<file path="src/rtl/e10_mon_pkg.sv">
// Shared types and constants for the e10 response monitor.
package e10_mon_pkg;
  localparam int unsigned Y_W       = 13;
  localparam int unsigned SIG_W     = 16;
  localparam int unsigned EVT_CNT_W = 16;
  localparam logic [SIG_W-1:0] POLY_DEF = 16'h1021;

  typedef enum logic [1:0] {IDLE, CAPTURE, DONE} state_t;

  // Event-FIFO entry layout for the default cycle-index width.
  typedef struct packed {
    logic [EVT_CNT_W-1:0] cyc_idx;
    logic [Y_W-1:0]       y;
  } evt_t;
endpackage

</file>
<file path="src/rtl/e10_evt_fifo.sv">
// Synchronous show-ahead FIFO with occupancy count and registered valid/full flags.
module e10_evt_fifo #(
  parameter int unsigned W     = 29,
  parameter int unsigned DEPTH = 8
) (
  input  logic                       clk,
  input  logic                       rst,
  input  logic                       flush_i,
  input  logic                       push_i,
  input  logic                       pop_i,
  input  logic [W-1:0]               data_i,
  output logic [W-1:0]               data_o,
  output logic                       valid_o,
  output logic                       full_o,
  output logic [$clog2(DEPTH+1)-1:0] count_o
);
  localparam int unsigned AW = $clog2(DEPTH);
  localparam int unsigned CW = $clog2(DEPTH+1);

  logic [W-1:0]  mem_q [DEPTH];
  logic [AW-1:0] rd_ptr_q, rd_ptr_d, wr_ptr_q, wr_ptr_d;
  logic [CW-1:0] count_q, count_d;
  logic          valid_q, full_q;
  logic          do_push, do_pop;

  // A full FIFO still accepts a push when the head leaves in the same cycle.
  assign do_pop  = pop_i & valid_q;
  assign do_push = push_i & (~full_q | do_pop);

  always_comb begin
    rd_ptr_d = rd_ptr_q;
    wr_ptr_d = wr_ptr_q;
    count_d  = count_q;
    if (flush_i) begin
      rd_ptr_d = '0;
      wr_ptr_d = '0;
      count_d  = '0;
    end else begin
      if (do_push) wr_ptr_d = wr_ptr_q + AW'(1);
      if (do_pop)  rd_ptr_d = rd_ptr_q + AW'(1);
      case ({do_push, do_pop})
        2'b10:   count_d = count_q + CW'(1);
        2'b01:   count_d = count_q - CW'(1);
        default: count_d = count_q;
      endcase
    end
  end

  always_ff @(posedge clk or posedge rst) begin
    if (rst) begin
      rd_ptr_q <= '0;
      wr_ptr_q <= '0;
      count_q  <= '0;
      valid_q  <= 1'b0;
      full_q   <= 1'b0;
    end else begin
      rd_ptr_q <= rd_ptr_d;
      wr_ptr_q <= wr_ptr_d;
      count_q  <= count_d;
      valid_q  <= (count_d != '0);
      full_q   <= (count_d == CW'(DEPTH));
    end
  end

  always_ff @(posedge clk) begin
    if (do_push && !flush_i) mem_q[wr_ptr_q] <= data_i;
  end

  assign data_o  = mem_q[rd_ptr_q];
  assign valid_o = valid_q;
  assign full_o  = full_q;
  assign count_o = count_q;
endmodule

</file>
<file path="src/rtl/e10_resp_monitor.sv">
// Capture stage for the e10 controller: MISR signature, activity mask,
// all-zero watchdog and change-event logging over a programmed window.
module e10_resp_monitor
  import e10_mon_pkg::*;
#(
  parameter int unsigned      CNT_W      = 16,
  parameter int unsigned      DEPTH      = 8,
  parameter logic [SIG_W-1:0] POLY       = POLY_DEF,
  parameter int unsigned      ZERO_LIMIT = 8
) (
  input  logic                       clk,
  input  logic                       rst,
  input  logic [Y_W-1:0]             y_in,
  input  logic                       start,
  input  logic                       clear,
  input  logic [CNT_W-1:0]           win_len,
  output logic                       busy,
  output logic                       done,
  output logic [SIG_W-1:0]           signature,
  output logic [Y_W-1:0]             ever_high,
  output logic                       zero_alarm,
  output logic                       evt_valid,
  input  logic                       evt_ready,
  output logic [CNT_W+Y_W-1:0]       evt_data,
  output logic                       evt_ovf,
  output logic [$clog2(DEPTH+1)-1:0] evt_count
);
  state_t           state_q, state_d;
  logic [CNT_W-1:0] win_len_q, win_len_d, cyc_idx_q, cyc_idx_d, zero_run_q, zero_run_d;
  logic [Y_W-1:0]   prev_q, prev_d, ever_high_q, ever_high_d;
  logic [SIG_W-1:0] sig_q, sig_d;
  logic             zero_alarm_q, zero_alarm_d, evt_ovf_q, evt_ovf_d;
  logic             busy_q, done_q;
  logic             push, flush, pop, fifo_full;

  assign pop = evt_valid & evt_ready;

  always_comb begin
    state_d      = state_q;
    win_len_d    = win_len_q;
    cyc_idx_d    = cyc_idx_q;
    zero_run_d   = zero_run_q;
    prev_d       = prev_q;
    ever_high_d  = ever_high_q;
    sig_d        = sig_q;
    zero_alarm_d = zero_alarm_q;
    evt_ovf_d    = evt_ovf_q;
    push         = 1'b0;
    flush        = 1'b0;

    case (state_q)
      IDLE, DONE: begin
        if (start) begin
          state_d      = (win_len == '0) ? DONE : CAPTURE;
          win_len_d    = win_len;
          cyc_idx_d    = '0;
          zero_run_d   = '0;
          prev_d       = '0;
          ever_high_d  = '0;
          sig_d        = '0;
          zero_alarm_d = 1'b0;
        end
      end
      CAPTURE: begin
        sig_d       = {sig_q[SIG_W-2:0], 1'b0} ^ (sig_q[SIG_W-1] ? POLY : '0) ^ SIG_W'(y_in);
        ever_high_d = ever_high_q | y_in;
        cyc_idx_d   = cyc_idx_q + CNT_W'(1);
        push        = (y_in != prev_q);
        prev_d      = y_in;
        if (y_in == '0) begin
          if (zero_run_q != '1) zero_run_d = zero_run_q + CNT_W'(1);
        end else begin
          zero_run_d = '0;
        end
        if (zero_run_d >= CNT_W'(ZERO_LIMIT)) zero_alarm_d = 1'b1;
        if (cyc_idx_q == win_len_q - CNT_W'(1)) state_d = DONE;
      end
      default: state_d = IDLE;
    endcase

    if (push && fifo_full && !pop) evt_ovf_d = 1'b1;

    // Clear beats start and any capture activity in the same cycle.
    if (clear) begin
      state_d      = IDLE;
      win_len_d    = '0;
      cyc_idx_d    = '0;
      zero_run_d   = '0;
      prev_d       = '0;
      ever_high_d  = '0;
      sig_d        = '0;
      zero_alarm_d = 1'b0;
      evt_ovf_d    = 1'b0;
      push         = 1'b0;
      flush        = 1'b1;
    end
  end

  always_ff @(posedge clk or posedge rst) begin
    if (rst) begin
      state_q      <= IDLE;
      win_len_q    <= '0;
      cyc_idx_q    <= '0;
      zero_run_q   <= '0;
      prev_q       <= '0;
      ever_high_q  <= '0;
      sig_q        <= '0;
      zero_alarm_q <= 1'b0;
      evt_ovf_q    <= 1'b0;
      busy_q       <= 1'b0;
      done_q       <= 1'b0;
    end else begin
      state_q      <= state_d;
      win_len_q    <= win_len_d;
      cyc_idx_q    <= cyc_idx_d;
      zero_run_q   <= zero_run_d;
      prev_q       <= prev_d;
      ever_high_q  <= ever_high_d;
      sig_q        <= sig_d;
      zero_alarm_q <= zero_alarm_d;
      evt_ovf_q    <= evt_ovf_d;
      busy_q       <= (state_d == CAPTURE);
      done_q       <= (state_d == DONE);
    end
  end

  e10_evt_fifo #(
    .W     (CNT_W + Y_W),
    .DEPTH (DEPTH)
  ) u_evt_fifo (
    .clk     (clk),
    .rst     (rst),
    .flush_i (flush),
    .push_i  (push),
    .pop_i   (pop),
    .data_i  ({cyc_idx_q, y_in}),
    .data_o  (evt_data),
    .valid_o (evt_valid),
    .full_o  (fifo_full),
    .count_o (evt_count)
  );

  assign busy       = busy_q;
  assign done       = done_q;
  assign signature  = sig_q;
  assign ever_high  = ever_high_q;
  assign zero_alarm = zero_alarm_q;
  assign evt_ovf    = evt_ovf_q;
endmodule

</file>
<file path="config.mk">
export PLATFORM = asap7
export DESIGN_NAME = e10_resp_monitor
export DESIGN_NICKNAME = d
export VERILOG_FILES = /design/src/rtl/e10_mon_pkg.sv /design/src/rtl/e10_evt_fifo.sv /design/src/rtl/e10_resp_monitor.sv
export SDC_FILE = /design/constraint.sdc
export NUM_CORES = 1
export LEC_CHECK = 0
export BUFFER_PORTS_ARGS = -buffer_cell BUFx2_ASAP7_75t_R
export CAP_MARGIN = 25
export CORE_AREA = 1.2 1.2 20.7 20.9
export CORNER = WC
export DETAILED_ROUTE_END_ITERATION = 12
export DIE_AREA = 0 0 21.9 22.1
export GPL_TIMING_DRIVEN = 0
export MAX_ROUTING_LAYER = M5
export PLACE_DENSITY = 0.92
export SETUP_SLACK_MARGIN = 30.0
export SLEW_MARGIN = 10
export SYNTH_ARGS = -nofsm -noshare
export SYNTH_HDL_FRONTEND = slang
export SYNTH_SLANG_ARGS = --single-unit
</file>
<file path="constraint.sdc">
# times in ps, capacitances in fF
create_clock -name clk -period 1150 [get_ports clk]
set_input_delay 57.5 -clock clk [delete_from_list [all_inputs] [get_ports clk]]
set_output_delay 57.5 -clock clk [all_outputs]
set_load 1 [all_outputs]
</file>
==> impl_metrics.env, run 1 <==
export IMPL_run_status="finished clean"
export IMPL_place_ws_ps=480
export IMPL_gr_total_overflow=0
export IMPL_power_density_nw_per_um2=2840
export IMPL_fin_worst_skew_ps=13.0
export IMPL_vias=18100
export IMPL_num_io_pins=101
export IMPL_tightest_slew_ps=145
export IMPL_first_global_vias=16600
export IMPL_die_w_um=21.9
export IMPL_slew_viol_final=0
export IMPL_gp_congestion=0.633
export IMPL_crit_arrival_ps=809
export IMPL_hold_viol=0
export IMPL_clockRootBuffer="BUFx4"
export IMPL_cts_tree="built"
export IMPL_die_area_um2=484
export IMPL_area_growth_pct=12.9
export IMPL_dpl_cell_area_um2=264
export IMPL_synth_cell_type_count=39
export IMPL_drt_iter0_markers=426
export IMPL_worstPathMaxFanout=8
export IMPL_syn_cell_area_um2=247
export IMPL_yosysTopAreaCellShare_pct=27.4
export IMPL_fmax_ghz=1.44
export IMPL_path_class="reg -> reg"
export IMPL_firstDrtPassIters=4
export IMPL_clock_latency_ps=147
export IMPL_ir_drop_uv=1050
export IMPL_rsz0062_at_grt="false"
export IMPL_fin_crit_sh_pct=60.3
export IMPL_synthArstFlopShare_pct=31.4
export IMPL_grt_use_total_pct=17.4
export IMPL_multi_input_area_um2=118
export IMPL_relSlewSlack_pct=54.7
export IMPL_fin_setup_tns_ps=0
export IMPL_initial_utilization_pct=65.4
export IMPL_cts_buffer_depth=3
export IMPL_antenna_left=0
export IMPL_cts_buffers=41
export IMPL_max_cap_viol_count=0
export IMPL_drt_total_wl_um=5480
export IMPL_rows=72
export IMPL_diodes=0
export IMPL_ys_seq_area_share_pct=43.6
export IMPL_fin_area_um2=279
export IMPL_yosys_area_top_type="DFFHQNx1"
export IMPL_synthFlopType="DFFHQNx1"
export IMPL_yosysMostFrequentCell="DFFHQNx1"
export IMPL_n_fill_cell=1619
export IMPL_power_total_w=0.000794
export IMPL_avgRoutedWirePerCell_um=2.34
export IMPL_synth_area_per_cell_um2=0.133
export IMPL_synth_area_leaders="DFFHQNx1, DFFASRHQNx1, NAND2x1"
export IMPL_required_ps=1265
export IMPL_cts_clk_slew_worst_paths_ps=25
export IMPL_drc=0
export IMPL_cts_max_level=2
export IMPL_finalSetupViolations=0
export IMPL_synth_warning_count=1
export IMPL_nets=2203
export IMPL_cts_sinks=338
export IMPL_synth_seq_cells=338
export IMPL_whs_ps=9.67
export IMPL_period_minus_slack_ps=694
export IMPL_grt_max_degree=37
export IMPL_die_y_um=22.1
export IMPL_post_route_worst_setup_slack_ps=456
export IMPL_crit_path_end_kind="register"
export IMPL_synthTopCellsByCount="DFFHQNx1, NAND2x1, INVx1"
export IMPL_layout_drive_gt1_share_pct=37.4
export IMPL_worstSetupStartpointType="register"
export IMPL_cts_setup_buffers=0
export IMPL_design_core_area_um2=378
export IMPL_hpwl_um=4010
export IMPL_power_leakage_nw=3550
export IMPL_synth_cells=1857
export IMPL_regArea_um2=108
export IMPL_grt_pass1_wl_um=8450
export IMPL_port_buffers=99
export IMPL_avgViaCountPerCell=7.74
export IMPL_worstHoldPathType="in -> reg"
-- worst paths after layout --
| check | slack [ps] | cells after the start | end | start |
|---|---|---|---|---|
| min in group asynchronous | 28 | 6 | win_len_q[13] | rst |
| hold reg to reg | 79 | 1 | u_evt_fifo.mem_q[1][20] | u_evt_fifo.mem_q[1][20] |
| max in group asynchronous | 985 | 8 | signature[8] | rst |
| setup reg to reg | 456 | 11 | u_evt_fifo.full_o | prev_q[9] |
| setup / recovery | 456 | 11 | u_evt_fifo.full_o | prev_q[9] |
| hold / removal | 10 | 3 | u_evt_fifo.mem_q[0][10] | y_in[10] |
-- cell families (layout without fill, tap and decap cells) --
| family | after synthesis | count (layout) | share of synthesized area (%) |
|---|---|---|---|
| buffers and inverters | 347 | 586 | 8.51 |
| other | 1 | 106 | 0.0177 |
| DFF | 338 | 338 | 43.6 |
| adders and majority gates | 1 | 1 | 0.0825 |
| and+or+nand+nor | 571 | 571 | 20.8 |
| AOI/OAI and AO/OA | 546 | 546 | 23.5 |
| xor gates and xnor gates | 53 | 53 | 3.45 |
-- critical path, stage by stage, from the launching register on --
cell	delay, ps
DFFASRHQNx1	110
XNOR2x1	42
OR5x1	73
OR4x1	73
BUFx6f	40
AO21x1	33
BUFx2	38
FAx1	98
NOR2x1	37
AO221x1	50
OA211x2	43
BUFx3	25
-- cells in the final DEF (no fill, tap or decap), drive strengths merged, types with 32 or more instances in the layout --
cell / n
BUF: 389
DFFHQN: 232
NAND2: 208
INV: 196
AO21: 166
AND2: 131
OA21: 126
DFFASRHQN: 106
TIEHI: 106
OA211: 92
NOR2: 80
AOI21: 77
OR3: 58
XNOR2: 44
AND3: 36
AO22: 35
OAI21: 32
-- layer usage --
metal	GRT usage, %	wire (µm)	vias up	part of all wire (%)
M7	-	0	-	0
M6	-	0	0	0
M2	30.1	1850	9894	34
M1	-	-	6658	-
M3	29.5	2830	1433	52
M4	2.68	671	159	12
M5	2.29	126	0	2.3
-- where the power goes --
group	internal (W)	switching (W)
logic	0.000138	0.000103
registers	0.000301	0.0000272
clock network	0.000122	0.0000988
total	0.000561	0.000229
-- state kept, by name, summed over array words and instances (netlist names) --
| name | cells |
|---|---|
| u_evt_fifo.rd_ptr_q | 3 |
| zero_alarm | 1 |
| win_len_q | 16 |
| u_evt_fifo.mem_q | 232 |
| u_evt_fifo.valid_o | 1 |
| state_q | 1 |
| prev_q | 13 |
| signature | 16 |
| u_evt_fifo.count_o | 4 |
| zero_run_q | 16 |
| u_evt_fifo.full_o | 1 |
| done | 1 |
| evt_ovf | 1 |
| cyc_idx_q | 16 |
| u_evt_fifo.wr_ptr_q | 3 |
| ever_high | 13 |
-- through the flow --
step / std cells / utilization, %
finish: 2345 / 73.9
global route: 2345 / 73.9
CTS: 2341 / 73.8
detailed placement: 2208 / 69.9
global placement: 2205 / 69.7
floorplan: 1962 / -
-- area by class of cell --
cell class	instances	share of cell area, %
tie cells	106	1.66
inverters	190	2.99
repair buffers	163	4.52
plain buffers	157	4.56
clock buffers	69	3.49
multi-input cells	1171	42.4
clock inverters	7	0.251
flip-flops and latches	338	38.6
well taps	144	1.50
-- repair_timing --
action	4_1_cts	5_1_grt
gates resized for setup	0	0
hold endpoints to repair	65	5
hold buffers	57	4
Power figures use the tool's default switching activity.
==> inputs of run 2 (changes only) <==
CORE_AREA = 1.2 1.2 21.3 21.5   (was 1.2 1.2 20.7 20.9)
DIE_AREA = 0 0 22.5 22.7   (was 0 0 21.9 22.1)
PLACE_DENSITY = 0.88   (was 0.92)
clock period = 640 ps   (was 1150 ps; I/O delays follow)
==> impl_metrics.env, run 2 (synthesis gave the netlist of run 1 again) <==
export IMPL_combPwrFrac_pct=31.0
export IMPL_gr_total_overflow=0
export IMPL_fin_setup_tns_ps=-2.04
export IMPL_nets=2253
export IMPL_initial_utilization_pct=61.8
export IMPL_hold_viol=0
export IMPL_drt_iter0_markers=516
export IMPL_clock_latency_ps=147
export IMPL_swShare_pct=28.5
export IMPL_m3_length_um=2770
export IMPL_clkPwrFrac_pct=28.0
export IMPL_place_ws_ps=-11.0
export IMPL_avgRoutedWirePerCell_um=2.28
export IMPL_required_ps=755
export IMPL_intPower_w=0.00102
export IMPL_p_switching_w=0.000409
export IMPL_worstHoldPathType="in -> reg"
export IMPL_antenna_left=0
export IMPL_diodes=0
export IMPL_hpwl_um=3970
export IMPL_crit_arrival_ps=757
export IMPL_post_route_worst_setup_slack_ps=-2.04
export IMPL_r2r_end="u_evt_fifo.full_o"
export IMPL_slew_viol_final=0
export IMPL_die_w_um=22.5
export IMPL_rsz0062_at_grt="true"
export IMPL_firstDrtPassIters=4
export IMPL_worst_r2r_setup_slack_ps=-2
export IMPL_hold_path_cell_count=4
export IMPL_die_area_um2=511
export IMPL_run_status="finished with violations"
export IMPL_wl_m2_um=1910
export IMPL_path_class="reg -> reg"
export IMPL_tightest_slew_ps=159
export IMPL_largest_reg_flops=232
export IMPL_cts_sinks=338
export IMPL_gp_congestion=0.651
export IMPL_mostFrequentLayoutCell="BUFx2"
export IMPL_violations="setup timing"
export IMPL_cts_clk_slew_worst_paths_ps=24
export IMPL_power_density_nw_per_um2=5050
export IMPL_min_to="u_evt_fifo.mem_q[0][0]"
export IMPL_cts_buffers=40
export IMPL_cts_max_level=2
export IMPL_highest_layer="M5"
export IMPL_fin_crit_sh_pct=100
export IMPL_num_io_pins=101
export IMPL_rows=74
export IMPL_relSlewSlack_pct=50.4
export IMPL_fmax_ghz=1.56
export IMPL_r2r_start="prev_q[6]"
export IMPL_crit_path_end_kind="register"
export IMPL_layout_drive_gt1_share_pct=38.9
export IMPL_mostFrequentLayoutCells="BUFx2, DFFHQNx1, NAND2x1"
export IMPL_drc=0
export IMPL_fin_worst_skew_ps=14.7
export IMPL_dr_wl_m4_um=672
export IMPL_clockRootBuffer="BUFx4"
export IMPL_drt_total_wl_um=5460
export IMPL_power_frac_seq_pct=41.0
export IMPL_top_register="u_evt_fifo.mem_q"
export IMPL_power_leakage_nw=3680
export IMPL_vias=18100
export IMPL_avgViaCountPerCell=7.56
export IMPL_grt_use_total_pct=16.5
export IMPL_worstSetupStartpointType="register"
export IMPL_grt_pass1_wl_um=8470
export IMPL_finalSetupViolations=1
export IMPL_design_core_area_um2=400
export IMPL_period_minus_slack_ps=642
export IMPL_port_buffers=99
export IMPL_r2r_cells=12
export IMPL_cts_buffer_depth=3
export IMPL_ir_drop_uv=1890
export IMPL_die_y_um=22.7
export IMPL_first_global_vias=16400
export IMPL_worstPathMaxFanout=2
export IMPL_cts_tree="built"
export IMPL_grt_max_degree=36
export IMPL_area_growth_pct=15.1
export IMPL_worstHoldStart="y_in[0]"
export IMPL_max_cap_viol_count=0
==> run 2: cell types whose count changed in the layout (fill, tap and decap cells not counted), moves of 2 or more <==
cell,change
BUFx6f,+10
INVx1,-2
BUFx2,+29
BUFx8,+4
BUFx3,+4
BUFx12f,+2
==> run 2: per-layer routing <==
| metal | track usage [%] | vias up |
|---|---|---|
| M7 | - | - |
| M6 | - | 0 |
| M5 | 1.97 | 0 |
| M4 | 2.64 | 121 |
| M3 | 27.2 | 1430 |
| M2 | 29.6 | 9823 |
| M1 | - | 6758 |
==> run 2: worst max-delay path, cell delays in order, from the launching register on <==
cell	delay (ps)
DFFASRHQNx1	95
XNOR2x2	60
OR4x1	59
OR4x1	67
BUFx6f	33
AO21x1	30
BUFx3	32
FAx1	48
NOR2x1	29
AO22x2	51
XNOR2x2	46
OA211x2	37
BUFx3	24
==> run 2: what timing repair did <==
item | in CTS | in global routing
setup buffers | 8 | 13
gates resized for setup | 7 | 47
endpoints found under the hold margin | 223 | 0
hold buffers | 89 | 0
endpoints found under the setup margin | 32 | 235
pin swaps | 3 | 7
cloned | 0 | 2
==> run 2: final cells by class <==
class                           instances  area (µm²)
Tie cell                              106        4.64
Tap cell                              148        4.32
Clock inverter                          5       0.365
Timing Repair Buffer                  213        16.4
Clock buffer                           69        10.0
Fill cell                            1751         116
Buffer                                157        14.1
Inverter                              190        8.35
Multi-Input combinational cell       1172         119
Sequential cell                       338         108
==> run 2: worst max-delay path by stage <==
stage	to	from
global placement	signature[8]	rst
global route	u_evt_fifo.full_o	prev_q[6]
CTS	u_evt_fifo.full_o	prev_q[5]
detailed placement	u_evt_fifo.full_o	prev_q[3]
finish	u_evt_fifo.full_o	prev_q[6]
floorplan	u_evt_fifo.full_o	prev_q[3]
==> run 2: power by group through the flow <==
stage	sequential, W	combinational (W)	clock, W
global placement	0.000603	0.000418	0
detailed placement	0.000604	0.000425	0
floorplan	0.000598	0.000335	0
global route	0.000592	0.000464	0.000419
CTS	0.000590	0.000438	0.000401
finish	0.000589	0.000445	0.000401
==> run 2: through the flow <==
stage | instance area (µm²) | utilization (%) | total power (W) | std cells | hold slack (ps)
5_1_grt | 285 | 71.1 | 0.00148 | 2398 | 1.77
2_1_floorplan | 252 | - | 0.000933 | 1962 | 41.4
6_report | 285 | 71.1 | 0.00144 | 2398 | 12.6
3_5_place_dp | 264 | 66.1 | 0.00103 | 2212 | 49.0
4_1_cts | 282 | 70.5 | 0.00143 | 2383 | 1.71
3_3_place_gp | 263 | 65.8 | 0.00102 | 2209 | 68.2
==> inputs of run 3 (changes only) <==
SETUP_SLACK_MARGIN = 15.0   (was 30.0)
==> impl_metrics.env, run 3 (synthesis gave the netlist of run 1 again) <==
export IMPL_clock_latency_ps=143
export IMPL_final_instance_count_excl_fill=2385
export IMPL_crit_path_end_kind="register"
export IMPL_vias=18200
export IMPL_grt_max_degree=31
export IMPL_fin_worst_skew_ps=11.3
export IMPL_power_frac_seq_pct=42.0
export IMPL_cts_max_level=2
export IMPL_design_core_area_um2=400
export IMPL_n_fill_cell=1745
export IMPL_max_cap_viol_count=0
export IMPL_p_switching_w=0.000402
export IMPL_avgRoutedWirePerCell_um=2.31
export IMPL_dr_wl_m4_um=634
export IMPL_gr_total_overflow=0
export IMPL_hold_viol=0
export IMPL_gp_congestion=0.647
export IMPL_finalSetupViolations=0
export IMPL_antenna_left=0
export IMPL_drt_total_wl_um=5510
export IMPL_placedCellCount=2212
export IMPL_run_status="finished clean"
export IMPL_power_density_nw_per_um2=4970
export IMPL_largest_reg_flops=232
export IMPL_slew_viol_final=0
export IMPL_diodes=0
export IMPL_swShare_pct=28.6
export IMPL_period_minus_slack_ps=627
export IMPL_avgViaCountPerCell=7.61
export IMPL_post_route_worst_setup_slack_ps=13.4
export IMPL_combPwrFrac_pct=31.4
export IMPL_intPower_w=0.000999
export IMPL_ir_drop_uv=1870
export IMPL_mostFrequentLayoutCells="BUFx2, DFFHQNx1, NAND2x1"
export IMPL_mostFrequentLayoutCell="BUFx2"
export IMPL_tightest_slew_ps=149
export IMPL_fin_crit_sh_pct=97.9
export IMPL_die_w_um=22.5
export IMPL_worstHoldPathType="in -> reg"
export IMPL_fin_util_pct=70.6
export IMPL_fin_area_um2=283
export IMPL_hpwl_um=4000
export IMPL_area_growth_pct=14.3
export IMPL_fmax_ghz=1.60
export IMPL_die_y_um=22.7
export IMPL_grt_use_total_pct=16.5
export IMPL_top_register="u_evt_fifo.mem_q"
export IMPL_num_io_pins=101
export IMPL_place_ws_ps=-20.2
export IMPL_drt_iter0_markers=357
export IMPL_multi_input_area_um2=118
export IMPL_cts_tree="built"
export IMPL_relSlewSlack_pct=53.6
export IMPL_nets=2247
export IMPL_path_class="reg -> reg"
export IMPL_wl_m2_um=1920
export IMPL_initial_utilization_pct=61.8
export IMPL_rsz0062_at_grt="true"
export IMPL_required_ps=746
export IMPL_cts_clk_slew_worst_paths_ps=24
export IMPL_cts_sinks=338
export IMPL_regArea_um2=108
export IMPL_layout_drive_gt1_share_pct=38.6
export IMPL_rows=74
export IMPL_whs_ps=10.5
export IMPL_cts_buffers=40
export IMPL_dpl_cell_area_um2=264
export IMPL_first_global_vias=16700
export IMPL_crit_arrival_ps=733
export IMPL_port_buffers=99
export IMPL_m3_length_um=2840
export IMPL_firstDrtPassIters=4
export IMPL_drc=0
export IMPL_clockRootBuffer="BUFx4"
export IMPL_clkPwrFrac_pct=26.6
export IMPL_cts_buffer_depth=3
export IMPL_power_leakage_nw=3640
export IMPL_grt_pass1_wl_um=8490
export IMPL_worstSetupStartpointType="register"
export IMPL_worstPathMaxFanout=3
export IMPL_die_area_um2=511
run 3: cell count changes in the layout (fill, tap and decap cells not counted), moves of 2 or more:
cell    delta
INVx3      -4
BUFx2      -5
BUFx4      +2
BUFx8      -3
BUFx10     -3
BUFx4f     +6
BUFx6f     -6
run 3: stage by stage:
| stage | TNS [ps] | power [W] |
|---|---|---|
| floorplan | 0 | 0.000932 |
| global placement | -6318 | 0.00102 |
| detailed placement | -23.2 | 0.00103 |
| CTS | 0 | 0.00140 |
| global route | 0 | 0.00144 |
| finish | 0 | 0.00140 |
run 3: worst max-delay path, cell delays in order, from the launching register on:
cell,delay (ps)
DFFASRHQNx1,102
XNOR2x2,64
OR4x1,51
OR4x1,72
BUFx6f,35
AO21x2,45
FAx1,86
NOR2x1,40
BUFx3,37
NAND2x1,17
AO221x1,41
run 3: final timing paths:
path                                         startpoint                       to  slack [ps]  cells after the start
max in group asynchronous                           rst             signature[4]         468                      9
worst max-delay path                          prev_q[6]       u_evt_fifo.valid_o          13                     10
worst max register to register                prev_q[6]       u_evt_fifo.valid_o          13                     10
worst min-delay path                              start               zero_alarm          11                      5
min in group asynchronous                           rst            win_len_q[11]          31                      7
worst min register to register  u_evt_fifo.mem_q[5][15]  u_evt_fifo.mem_q[5][15]          79                      1
run 3: cell type report:
cell class | instances | area share, %
multi-input cells | 1171 | 41.9
flip-flops and latches | 338 | 38.1
repair buffers | 210 | 5.72
plain buffers | 155 | 4.81
clock buffers | 65 | 3.26
inverters | 190 | 2.96
tie cells | 106 | 1.64
well taps | 148 | 1.53
clock inverters | 2 | 0.0413
run 3: power groups by stage:
stage	sequential (W)	combinational, W	clock (W)
after global placement	0.000603	0.000417	0
after detailed placement	0.000604	0.000424	0
after CTS	0.000590	0.000436	0.000372
final	0.000590	0.000441	0.000374
after global routing	0.000593	0.000460	0.000389
after floorplan	0.000598	0.000334	0
run 3: metal layers:
metal | GRT usage (%) | share of wire [%] | up-vias
M1 | - | - | 6737
M2 | 29.4 | 35 | 9952
M3 | 27.8 | 52 | 1351
M4 | 2.15 | 12 | 116
M5 | 1.81 | 1.9 | 0
M6 | - | 0 | 0
M7 | - | 0 | -
run 3: timing repair:
action                                  in CTS  in global routing
hold buffers                                89                  1
setup buffers                                7                 10
pin swaps                                    3                  9
hold endpoints to repair                   164                  1
gates resized for setup                     10                 35
endpoints found under the setup margin      32                224
cloned                                       0                  1
